`src/rtl/shift_load_sequencer.sv`:
```
// shift_load_sequencer: FIFO-buffered feeder that loads a word into the cyclic shifter, then idles load for SHIFTS cycles.
// Latency: word accepted at edge k drives o_load from edge k+1; back-to-back word period is 1+SHIFTS cycles.
// Backpressure: o_ready = FIFO not full; `SHIFT_LOAD_SEQ_WORDCNT_EN adds the o_word_cnt load counter.

module slq_fifo #(
    parameter int WIDTH = 16,
    parameter int DEPTH = 2
) (
    input  logic             i_clk,
    input  logic             i_rst_n,
    input  logic             flush,
    input  logic             wr_vld,
    input  logic [WIDTH-1:0] wr_dat,
    output logic             wr_rdy,
    input  logic             rd_en,
    output logic             rd_vld,
    output logic [WIDTH-1:0] rd_dat
);
    localparam int PW = $clog2(DEPTH);
    localparam int CW = $clog2(DEPTH + 1);

    logic [WIDTH-1:0] mem [DEPTH];
    logic [PW-1:0]    wptr_q;
    logic [PW-1:0]    rptr_q;
    logic [CW-1:0]    cnt_q;
    logic             push;
    logic             pop;

    // A full FIFO rejects the write even when a pop frees a slot on the same edge.
    assign wr_rdy = (cnt_q < CW'(DEPTH));
    assign rd_vld = (cnt_q != '0);
    assign rd_dat = mem[rptr_q];
    assign push   = wr_vld && wr_rdy && !flush;
    assign pop    = rd_en && rd_vld && !flush;

    always_ff @(posedge i_clk or negedge i_rst_n) begin
        if (!i_rst_n) begin
            wptr_q <= '0;
            rptr_q <= '0;
            cnt_q  <= '0;
        end else if (flush) begin
            wptr_q <= '0;
            rptr_q <= '0;
            cnt_q  <= '0;
        end else begin
            if (push) wptr_q <= wptr_q + PW'(1);
            if (pop)  rptr_q <= rptr_q + PW'(1);
            if (push && !pop)      cnt_q <= cnt_q + CW'(1);
            else if (pop && !push) cnt_q <= cnt_q - CW'(1);
        end
    end

    always_ff @(posedge i_clk) begin
        if (push) mem[wptr_q] <= wr_dat;
    end
endmodule

module shift_load_sequencer #(
    parameter int WIDTH  = 16,
    parameter int SHIFTS = 16,
    parameter int DEPTH  = 2
) (
    input  logic             i_clk,
    input  logic             i_rst_n,
    input  logic             i_valid,
    input  logic [WIDTH-1:0] i_data,
    output logic             o_ready,
    input  logic             i_flush,
    output logic             o_load,
    output logic [WIDTH-1:0] o_din,
    output logic             o_clr,
    output logic             o_busy,
    output logic             o_word_done
`ifdef SHIFT_LOAD_SEQ_WORDCNT_EN
    , output logic [15:0]    o_word_cnt
`endif
);
    localparam int SCW = (SHIFTS > 1) ? $clog2(SHIFTS) : 1;

    typedef enum logic [1:0] {IDLE, LOAD, SHIFT} state_t;

    state_t           state_q;
    state_t           state_d;
    logic [SCW-1:0]   shcnt_q;
    logic [SCW-1:0]   shcnt_d;
    logic             fifo_rd_vld;
    logic [WIDTH-1:0] fifo_rd_dat;
    logic             push_now;
    logic             shift_last;
    logic [WIDTH-1:0] head_dat;

    slq_fifo #(.WIDTH(WIDTH), .DEPTH(DEPTH)) u_fifo (
        .i_clk   (i_clk),
        .i_rst_n (i_rst_n),
        .flush   (i_flush),
        .wr_vld  (i_valid),
        .wr_dat  (i_data),
        .wr_rdy  (o_ready),
        .rd_en   (state_q == LOAD),
        .rd_vld  (fifo_rd_vld),
        .rd_dat  (fifo_rd_dat)
    );

    assign push_now   = i_valid && o_ready;
    assign shift_last = (shcnt_q == SCW'(SHIFTS - 1));
    // An empty FIFO at the end of a word can still reload from a word arriving on that same edge.
    assign head_dat   = fifo_rd_vld ? fifo_rd_dat : i_data;
    assign o_busy     = (state_q != IDLE);

    always_comb begin
        state_d = state_q;
        shcnt_d = shcnt_q;
        unique case (state_q)
            IDLE: begin
                if (fifo_rd_vld) state_d = LOAD;
            end
            LOAD: begin
                state_d = SHIFT;
                shcnt_d = '0;
            end
            SHIFT: begin
                if (shift_last) begin
                    state_d = (fifo_rd_vld || push_now) ? LOAD : IDLE;
                    shcnt_d = '0;
                end else begin
                    shcnt_d = shcnt_q + SCW'(1);
                end
            end
            default: state_d = IDLE;
        endcase
        if (i_flush) begin
            state_d = IDLE;
            shcnt_d = '0;
        end
    end

    // Outputs are registered off the next state so they line up with the state they describe.
    always_ff @(posedge i_clk or negedge i_rst_n) begin
        if (!i_rst_n) begin
            state_q     <= IDLE;
            shcnt_q     <= '0;
            o_load      <= 1'b0;
            o_din       <= '0;
            o_clr       <= 1'b0;
            o_word_done <= 1'b0;
        end else begin
            state_q     <= state_d;
            shcnt_q     <= shcnt_d;
            o_load      <= (state_d == LOAD);
            o_clr       <= i_flush;
            o_word_done <= (state_d == SHIFT) && (shcnt_d == SCW'(SHIFTS - 1));
            if (state_d == LOAD) o_din <= head_dat;
        end
    end

`ifdef SHIFT_LOAD_SEQ_WORDCNT_EN
    // Survives flush on purpose: it counts every load ever issued since reset.
    always_ff @(posedge i_clk or negedge i_rst_n) begin
        if (!i_rst_n)              o_word_cnt <= '0;
        else if (state_d == LOAD)  o_word_cnt <= o_word_cnt + 16'd1;
    end
`endif
endmodule

```
`config.mk`:
```
export PLATFORM = ihp-sg13g2
export DESIGN_NAME = shift_load_sequencer
export DESIGN_NICKNAME = d
export VERILOG_FILES = /design/src/rtl/shift_load_sequencer.sv
export SDC_FILE = /design/constraint.sdc
export NUM_CORES = 1
export LEC_CHECK = 0
export ABC_AREA = 1
export ABC_CLOCK_PERIOD_IN_PS = 1610
export BUFFER_PORTS_ARGS = -buffer_cell sg13g2_buf_2
export CORE_UTILIZATION = 45
export CTS_CLUSTER_SIZE = 4
export DETAILED_ROUTE_END_ITERATION = 8
export GPL_ROUTABILITY_DRIVEN = 0
export GPL_TIMING_DRIVEN = 0
export PLACE_DENSITY_LB_ADDON = 0.05
export SLEW_MARGIN = 30
export SYNTH_ARGS = -nofsm -noshare
export SYNTH_HDL_FRONTEND = slang
export SYNTH_SLANG_ARGS = --single-unit
```
`constraint.sdc`:
```
create_clock -name i_clk -period 1.61 [get_ports i_clk]
set_clock_uncertainty 0.05 [all_clocks]
set_input_delay 0.4025 -clock i_clk [delete_from_list [all_inputs] [get_ports i_clk]]
set_output_delay 0.4025 -clock i_clk [all_outputs]
set_load 0.01 [all_outputs]
```
==> Word level (Yosys, flattened, before mapping) <==
Memories as Yosys holds them, arrays and structs flattened.
Index checks and enable logic that the tools add are counted.
{ "word_totals": {"reg_bits": 29, "mem_bits_rw": 32, "inputBits": 20, "n_memories": 1} }
{ "classes": {"addsub": 5, "magnitude_cmp": 1, "n_eq_ne": 6, "muxes": 18, "reduce_logical": 17} }
{ "memory_table": {"columns": ["name", "depth", "width", "read_ports", "rd_ports_with_merged_regs", "wr", "line_no", "text"], "rows": [
  ["u_fifo.mem", 2, 16, 1, 0, 1, "22", "logic [WIDTH-1:0] mem [DEPTH];"]
]} }
{ "op_table": {"columns": ["operator", "n"], "rows": [
  ["$mux 16", 1],
  ["$mux 2", 6],
  ["$eq 4x4->1 const B", 2],
  ["$mux 4", 2],
  ["$pmux 4 s2", 1],
  ["$reduce_bool 2->1", 4],
  ["$logic_and 1x1->1", 7],
  ["$mux 1", 7],
  ["$pmux 2 s3", 1],
  ["$add 4x1->4 const B", 1],
  ["$eq 2x1->1 const B", 2],
  ["$eq 2x2->1 const B", 2],
  ["$logic_not 1->1", 3],
  ["$reduce_bool 3->1", 1],
  ["$add 1x1->1 const B", 2],
  ["$add 2x1->2 const B", 1],
  ["$logic_not 2->1", 1],
  ["$lt 2x2->1 const B", 1],
  ["$sub 2x1->2 const B", 1],
  ["$logic_or 1x1->1", 1]
]} }

==> Depth between registers and ports, before layout <==
Gate-level depths: netlist (run 1).
{ "logic_depth": {"ltp_word": 9, "depth_mapped": 9, "depth_no_buf": 9} }

==> Modules after synthesis <==
Synthesis (run 1) repeated with hierarchy kept, for this count alone.
{ "unflattened": {"cells_unflattened": 304, "hier_area_um2": 5388.8} }
{ "modules_own_cells": {"columns": ["mod", "instances", "cells_each", "area_each_um2"], "rows": [
  ["slq_fifo", 1, 171, 3059.1],
  ["shift_load_sequencer", 1, 133, 2329.7]
]} }

==> Worst setup path after synthesis (run 1) <==
OpenSTA, ideal clock, no wires.
{ "synth_path": {"path_kind": "input -> register", "start": "input i_flush", "end": "memory u_fifo.mem[0][10]", "setup_ns": 0.122, "arrival_ns": 0.999, "required_time_ns": 1.438, "setup_slack_ns": 0.439, "stages": 7, "n_path_buf": 3, "path_cell_list": "buf_1 -> nor2_1 -> nand2b_1 -> buf_2 -> buf_1 -> nand2_1 -> o21ai_1"} }
{ "synth_via": {"elab_chain_len": 4} }
{ "synth_rtl": {"columns": ["item", "line_no", "text"], "rows": [
  ["start: declaration", "68", "input logic i_flush,"],
  ["$logic_not 1->1", "33", "assign push = wr_vld && wr_rdy && !flush;"],
  ["$logic_and 1x1->1", "33", null],
  ["$mux 1", "54", "if (push) mem[wptr_q] <= wr_dat;"],
  ["$mux 1 (not written as such)", "54", null],
  ["end: declaration", "22", null]
]} }
Every way passes these cells.

==> Worst setup path after layout (run 1) <==
{ "layout_path": {"start": "register u_fifo.rptr_q", "end": "register o_din[4]"} }
{ "layout_via": {"elab_chain_len": 2} }
{ "layout_rtl": {"columns": ["item", "line_no", "text"], "rows": [
  ["start: declaration", "24", "logic [PW-1:0] rptr_q;"],
  ["start signal: assignment", "47", "if (pop) rptr_q <= rptr_q + PW'(1);"],
  ["$mem_v2 2x16", null, null],
  ["$mux 16", "107", "assign head_dat = fifo_rd_vld ? fifo_rd_dat : i_data;"],
  ["end signal: assignment", "152", "if (state_d == LOAD) o_din <= head_dat;"],
  ["end: declaration", "70", "output logic [WIDTH-1:0] o_din,"]
]} }
Every way passes these cells.
A chain may end at the register's enable or synchronous reset.

==> impl_metrics.yaml, run 1 <==
worst_setup_path:
  arrival_ns: 1.60
  critical_path.slowest_cell: "buf_1"
  path_common_cell: "buf_1"
  setup.worst_path.start_class: "register"
  required_ns: 1.77
  crit_chain: "buf_1 -> inv_2 -> buf_1 -> buf_2 -> buf_1 -> nand2_1 -> nand3_1 -> and2_1 -> nand3_1 -> nand2_2"
  worstSetupPathType: "reg -> reg"
  critical_path.endpoint_type: "register"
  max_stage_delay_ns: 0.18
  path_max_fanout: 8
synthesis:
  synth_area_leaders: "dfrbpq_1 55%, nand2_1 15%, nand3_1 6.1%"
  synth_common_cells: "115 x nand2_1, 60 x dfrbpq_1, 36 x nand3_1, 36 x o21ai_1, 29 x inv_1"
  yosysMostFrequentCell: "nand2_1"
  synth_flop_cell: "dfrbpq_1"
  yosys_warnings: 1
  synth_area_um2: 5390
  ys_types: 19
  syn_area_per_cell_um2: 14.9
  synth_top_cell_by_area: "dfrbpq_1"
  yosysSeqAreaShare: 0.545
  synth-seq-cells: 60
  syn_inst: 362
  synth_top_area_share: 0.545
sta:
  timing.slew.headroom: 0.899
  fmax_mhz: 697
  finalHoldViolations: 0
  fanout_violations: 1
  holdWs_ns: 0.114
  timing.final.ws_setup_ns: 0.174
  finalCriticalPeriod_ns: 1.44
  drv_slew: 0
  finalCritPeriodShare: 0.892
  rsz0062_at_grt: "no"
  finalSetupViolCount: 0
  worst_slew_pin_slew_ns: 0.253
placed_design:
  io_buffers: 40
  pre_cts_slack_ns: -0.0288
  dpl_cell_area_um2: 6120
  place_hpwl_um: 7670
status:
  violations: "max-fanout violations"
  status: "finished with violations"
clocking:
  cts_htree_levels: 4
  path_clk_slew_ns: 0.03
  cts-buffers-inserted: 17
  cts_sinks: 60
  clock_latency_ns: 0.33
  tritoncts: "built"
  cts_max_path_buffers: 2
  cts_root_buf: "buf_4"
power_and_ir_drop:
  p_total_mw: 4.60
  p_leak_nw: 341
  p_per_area_nw_per_um2: 702
  vdd_drop_max_mv: 9.58
route:
  drt-metal2-wl_um: 5200
  drcViolationCount: 0
  avgViaCountPerCell: 5.43
  initialDrtViolationCount: 104
  firstDrtPassIters: 4
  wl_metal4_um: 199
  wl_metal3_um: 4750
  wl_per_cell_um: 21.3
  via_count: 2588
  drt_wl_total_um: 10100
  ant_nets: 0
global_routing:
  grt_remaining_overflow: 0
  antenna_found_initial: 0
  grt_pass1_vias: 2673
  track_usage: 0.0703
  grt_max_degree: 17
  grt_pass1_wl_um: 16300
floorplanning:
  die_w_um: 144
  taps: 0
  core_area_um2: 11500
  start_util: 0.467
  num_rows: 28
  die_h_um: 144
  io_pins: 41
  die-area_um2: 20900
cells_and_area:
  post_route_cells_drive_above_1_share: 0.203
  synthToLayoutAreaGrowth_pct: 21.7
  layout.nets: 495
  final_util: 0.569
  fillCellCount: 675
  diodes: 0
  postLayoutCellArea_um2: 6560
run:
  drv_cap: 0
hold_path:
  hp-class: "in -> reg"
[worst paths after layout]
| kind | startpoint | endpoint | slack, ns | depth (start not counted) |
|---|---|---|---|---|
| setup / recovery | u_fifo.rptr_q | o_din[4] | 0.17 | 10 |
| hold / removal | i_flush | o_clr | 0.11 | 1 |
| setup reg to reg | u_fifo.rptr_q | o_din[4] | 0.17 | 10 |
| hold reg to reg | o_din[14] | o_din[14] | 0.23 | 2 |
| max in group asynchronous | i_rst_n | state_q[1] | 0.73 | 3 |
| min in group asynchronous | i_rst_n | u_fifo.cnt_q[1] | 0.23 | 1 |
[layout make-up]
type                       instances  area, um^2  area share
inverter                          33         187      0.0285
sequential                        60        2940       0.448
multi-input combinational        251        2100       0.320
clock inverter                     4        21.8     0.00332
clock buffer                      17         392      0.0598
timing repair buffer              63         532      0.0811
buffer                            17         154      0.0235
tie                               32         232      0.0354
[per-stage QoR]
stage / TNS, ns / std cells
global placement: 0 / 433
CTS: 0 / 474
finish: 0 / 477
global route: 0 / 477
floorplan: 0 / 393
detailed placement: -0.177 / 453
[logic make-up after synthesis]
logic type | count (synthesis) | synth area share
and+or+nand+nor | 210 | 0.320
DFF | 60 | 0.545
buffers and inverters | 50 | 0.0633
AOI/OAI and AO/OA | 41 | 0.0700
other | 1 | 0.00135
[flip-flops by register name, indices dropped and copies added, names as in the netlist]
name	count
u_fifo.mem	32
o_din	16
shcnt_q	4
state_q	2
u_fifo.cnt_q	2
o_clr	1
o_word_done	1
u_fifo.rptr_q	1
u_fifo.wptr_q	1
[routing by layer]
layer / global-route usage / part of all wire
Metal2: 0.170 / 0.51
Metal3: 0.117 / 0.47
Metal4: 0.000219 / 0.020
Metal5: 0 / 0
[worst max-delay path, delay by kind of cell (launching register included)]
family	cells	cell delay, ns
AND/OR/NAND/NOR	5	0.40
buffers and inverters	5	0.69
flip-flops	1	0.17
[what timing repair did]
action                     CTS  global route
gates resized for setup      0             1
setup endpoints to repair    0             8
setup buffers                0             3
hold buffers                 0             0
[report_power, final]
part,switching [mW],internal (mW)
registers,0.136,2.57
logic,0.385,0.325
clock network,0.432,0.755
total,0.953,3.65
[placed cells by master (no fill, tap or decap), types with 3 or more instances in the layout]
master	count
nand2_1	115
dfrbpq_1	60
buf_2	49
o21ai_1	36
nand3_1	36
inv_1	33
tiehi	32
buf_1	30
nand2_2	22
buf_8	17
and2_1	17
nor2_1	12
inv_2	4
a21oi_1	4
nor2_2	3
nand2b_1	3
Power figures use the tool's default switching activity.
==> inputs of run 2 (changes only) <==
Settings changed: ABC_CLOCK_PERIOD_IN_PS 1610 to 1600.
Clock period 1.61 ns to 1.6 ns, I/O delays scaled along.
==> run 2 against run 1 <==
The flow still finishes with violations (max-fanout violations). Utilization is essentially flat. Combinational power grew 0.7%. Sequential share of layout area is essentially flat. Worst setup slack gained 0.031 ns. Largest power group unchanged. Highest routed layer unchanged.
==> impl_metrics.yaml, run 2 (synthesis gave the netlist of run 1 again) <==
status:
  status: "finished with violations"
  violations: "max-fanout violations"
floorplanning:
  taps: 0
  die-area_um2: 20900
  die_h_um: 144
  io_pins: 41
  start_util: 0.467
  die_w_um: 144
  core_area_um2: 11500
  num_rows: 28
sta:
  fanout_violations: 1
  finalCriticalPeriod_ns: 1.39
  drv_slew: 0
  finalCritPeriodShare: 0.872
  finalSetupViolCount: 0
  fmax_mhz: 717
  timing.slew.headroom: 0.898
  worst_slew_pin_slew_ns: 0.256
  rsz0062_at_grt: "no"
  setup-tns-final_ns: 0
  timing.final.ws_setup_ns: 0.205
  finalHoldViolations: 0
placed_design:
  pre_cts_slack_ns: -0.0363
  io_buffers: 40
  dp_cells: 453
  place_hpwl_um: 7670
  dpl_cell_area_um2: 6120
power_and_ir_drop:
  swShare: 0.207
  combPwrFrac: 0.154
  p_per_area_nw_per_um2: 706
  clkPwrFrac: 0.258
  seq_power_share: 0.588
  vdd_drop_max_mv: 9.63
  p_total_mw: 4.63
  p_int_mw: 3.67
  power_switching_mw: 0.958
  p_leak_nw: 341
global_routing:
  grt_pass1_vias: 2673
  grt_max_degree: 17
  grt_remaining_overflow: 0
  grt_pass1_wl_um: 16300
  antenna_found_initial: 0
  track_usage: 0.0703
cells_and_area:
  layout_commonest_cell: "nand2_1"
  mostFrequentLayoutCells: "115 x nand2_1, 60 x dfrbpq_1, 50 x buf_2, 36 x o21ai_1, 36 x nand3_1"
  largestRegisters: "u_fifo.mem: 32 flops, o_din: 16 flops, shcnt_q: 4 flops"
  synthToLayoutAreaGrowth_pct: 21.8
  postLayoutCellArea_um2: 6560
  final-seq-area_um2: 2940
  diodes: 0
  multi_input_area_um2: 2100
  layout.nets: 495
  layout.cells.non_filler: 477
  post_route_cells_drive_above_1_share: 0.205
  largest_reg_flops: 32
  fillCellCount: 675
  top_register: "u_fifo.mem"
clocking:
  clock_latency_ns: 0.33
  holdBufCountCts: 0
  path_clk_slew_ns: 0.03
  cts-buffers-inserted: 17
  cts_root_buf: "buf_4"
  cts_max_path_buffers: 2
  cts_htree_levels: 4
  tritoncts: "built"
  cts_sinks: 60
route:
  wl_per_cell_um: 21.3
  via_count: 2568
  wl_metal4_um: 191
  initialDrtViolationCount: 115
  wl_metal3_um: 4770
  drt_wl_total_um: 10200
  ant_nets: 0
  firstDrtPassIters: 4
  drcViolationCount: 0
  avgViaCountPerCell: 5.38
  drt-metal2-wl_um: 5190
hold_path:
  hp-class: "in -> reg"
worst_setup_path:
  critical_path.endpoint_type: "register"
  path_max_fanout: 8
  worstSetupPathType: "reg -> reg"
  setup.worst_path.start_class: "register"
  required_ns: 1.76
  arrival_ns: 1.56
run:
  drv_cap: 0
run 2: cell count changes in the layout (fill, tap and decap cells not counted):
cell	delta
buf_1	-1
buf_2	+1
run 2: area by class of cell:
type / count / share of cell area
plain buffers: 17 / 0.0235
inverters: 33 / 0.0285
multi-input cells: 251 / 0.320
repair buffers: 63 / 0.0813
tie cells: 32 / 0.0354
clock inverters: 4 / 0.00332
clock buffers: 17 / 0.0597
flip-flops and latches: 60 / 0.448
run 2: repair_timing:
item | in CTS | in global routing
endpoints found under the setup margin | 0 | 8
setup buffers | 0 | 3
resized for setup | 0 | 2
run 2: power by group through the flow:
stage,clock network [mW],logic (mW),registers (mW)
floorplan,0,0.390,2.76
global placement,0,0.693,2.74
detailed placement,0,0.726,2.74
CTS,1.22,0.728,2.72
global route,1.29,0.815,2.75
finish,1.19,0.715,2.72
run 2: critical path, stage by stage, from the launching register on:
cell and delay [ns]:
dfrbpq_1 0.20, nor2_2 0.09, buf_1 0.21, a21oi_2 0.20, nand2_2 0.11, buf_8 0.09, buf_1 0.20, nand2_2 0.09
nand2_2 0.04
run 2: path summary, 6_finish.rpt:
kind                                 start         endpoint  slack, ns  depth (start not counted)
max                        u_fifo.cnt_q[1]         o_din[5]       0.21                          8
min                                i_flush            o_clr       0.11                          1
max reg2reg                u_fifo.cnt_q[1]         o_din[5]       0.21                          8
min reg2reg                      o_din[14]        o_din[14]       0.23                          2
max in group asynchronous          i_rst_n       state_q[1]       0.72                          3
min in group asynchronous          i_rst_n  u_fifo.cnt_q[1]       0.22                          1
run 2: metal layers:
metal,share of wire,up-vias,track usage
Metal1,-,1385,-
Metal2,0.51,1142,0.170
Metal3,0.47,41,0.117
Metal4,0.019,0,0.000219
Metal5,0,-,0
run 2: through the flow:
step,utilization,hold slack [ns]
2_1_floorplan,-,0.218
3_3_place_gp,0.518,0.225
3_5_place_dp,0.531,0.226
4_1_cts,0.567,0.0996
5_1_grt,0.569,0.0780
6_report,0.569,0.111
==> inputs of run 3 (changes only) <==
Settings changed: BUFFER_PORTS_ARGS -buffer_cell sg13g2_buf_2 to unset, CTS_BUF_LIST set to sg13g2_buf_8, DONT_BUFFER_PORTS set to 1.
==> run 3 against run 2 <==
The flow still finishes with violations (max-fanout violations). Sequential share of layout area up 2.8 points. Non-clock buffer count down 45. Combinational power down 30%. Die area unchanged. Utilization down 3.4 points. First-iteration DRC count up 2.6%. Critical path type unchanged. Critical endpoint is now o_din[7]. Highest routed layer is now Metal5.
==> impl_metrics.yaml, run 3 (synthesis gave the netlist of run 1 again) <==
status:
  status: "finished with violations"
  violations: "max-fanout violations"
clocking:
  cts_max_path_buffers: 2
  clock_latency_ns: 0.23
  cts_htree_levels: 4
  cts_root_buf: "buf_8"
  cts-buffers-inserted: 17
  cts_sinks: 60
  tritoncts: "built"
  holdBufCountCts: 0
  path_clk_slew_ns: 0.03
route:
  ant_nets: 0
  avgViaCountPerCell: 5.34
  via_count: 2309
  firstDrtPassIters: 4
  wl_per_cell_um: 22.6
  drcViolationCount: 0
  drt_wl_total_um: 9770
  initialDrtViolationCount: 118
floorplanning:
  core_area_um2: 11500
  num_rows: 28
  die_w_um: 144
  die_h_um: 144
  start_util: 0.467
  taps: 0
  die-area_um2: 20900
  io_pins: 41
sta:
  setup-tns-final_ns: 0
  finalHoldViolations: 0
  finalSetupViolCount: 0
  drv_slew: 0
  timing.final.ws_setup_ns: 0.162
  fmax_mhz: 695
  timing.slew.headroom: 0.906
  rsz0062_at_grt: "no"
  finalCritPeriodShare: 0.899
  worst_slew_pin_slew_ns: 0.236
  fanout_violations: 1
  finalCriticalPeriod_ns: 1.44
hold_path:
  min_path_cells: 0
  hp-class: "in -> reg"
cells_and_area:
  top_register: "u_fifo.mem"
  largestRegisters: "u_fifo.mem: 32 flops, o_din: 16 flops, shcnt_q: 4 flops"
  diodes: 0
  mostFrequentLayoutCells: "115 x nand2_1, 60 x dfrbpq_1, 36 x o21ai_1, 36 x nand3_1, 33 x inv_1"
  layout.cells.non_filler: 432
  synthToLayoutAreaGrowth_pct: 14.5
  layout.nets: 450
  post_route_cells_drive_above_1_share: 0.134
  layout_commonest_cell: "nand2_1"
  postLayoutCellArea_um2: 6170
  largest_reg_flops: 32
worst_setup_path:
  setup.worst_path.start_class: "register"
  critical_path.endpoint_type: "register"
  required_ns: 1.66
  worstSetupPathType: "reg -> reg"
  reg2reg_depth: 10
  arrival_ns: 1.50
  path_max_fanout: 8
global_routing:
  track_usage: 0.0674
  grt_pass1_wl_um: 15500
  antenna_found_initial: 0
  grt_max_degree: 29
  grt_pass1_vias: 2452
  grt_remaining_overflow: 0
power_and_ir_drop:
  vdd_drop_max_mv: 6.09
  p_total_mw: 4.51
  p_per_area_nw_per_um2: 730
  p_leak_nw: 361
placed_design:
  dp_cells: 409
  dpl_cell_area_um2: 5730
  place_hpwl_um: 7360
  pre_cts_slack_ns: 0.0434
  io_buffers: 0
run:
  drv_cap: 0
-- run 3: per-stage QoR --
| step | util | hold slack, ns |
|---|---|---|
| 3_5_place_dp | 0.497 | 0.232 |
| 5_1_grt | 0.535 | 0.117 |
| 4_1_cts | 0.534 | 0.145 |
| 6_report | 0.535 | 0.152 |
| 2_1_floorplan | - | 0.218 |
| 3_3_place_gp | 0.487 | 0.228 |
-- run 3: final timing paths --
check / start / endpoint / slack, ns
setup reg to reg: u_fifo.rptr_q / o_din[7] / 0.16
max in group asynchronous: i_rst_n / shcnt_q[1] / 1.25
hold reg to reg: u_fifo.mem[0][0] / u_fifo.mem[0][0] / 0.24
min in group asynchronous: i_rst_n / o_din[13] / 0.22
hold / removal: i_flush / o_clr / 0.15
setup / recovery: u_fifo.rptr_q / o_din[7] / 0.16
-- run 3: where the power goes --
| group | switching (mW) | total [mW] | internal, mW |
|---|---|---|---|
| sequential | 0.201 | 2.79 | 2.59 |
| combinational | 0.282 | 0.500 | 0.218 |
| clock | 0.439 | 1.22 | 0.778 |
| total | 0.922 | 4.51 | 3.59 |
-- run 3: layout make-up --
type,instances,area (um^2)
Tie cell,32,232
Inverter,33,187
Fill cell,682,5360
Timing Repair Buffer,18,134
Clock inverter,4,21.8
Clock buffer,17,401
Buffer,17,154
Sequential cell,60,2940
Multi-Input combinational cell,251,2100
-- run 3: per-layer routing --
metal | vias up | wire [um] | GRT usage
Metal1 | 1293 | - | -
Metal2 | 989 | 5200 | 0.163
Metal3 | 24 | 4430 | 0.112
Metal4 | 3 | 131 | 0
Metal5 | - | 6 | 0
-- run 3: worst max-delay path, stage by stage (launching register included) --
cell and delay, ns:
dfrbpq_1 0.16, buf_1 0.16, inv_2 0.05, buf_1 0.17, buf_2 0.14, buf_1 0.19, nand2_1 0.08, nand3_1 0.05
and2_1 0.10, nand3_1 0.12, nand2_2 0.05
-- run 3: timing repair --
action,in CTS,in global routing
endpoints found under the setup margin,0,8
setup buffers,0,2
gates resized for setup,0,2
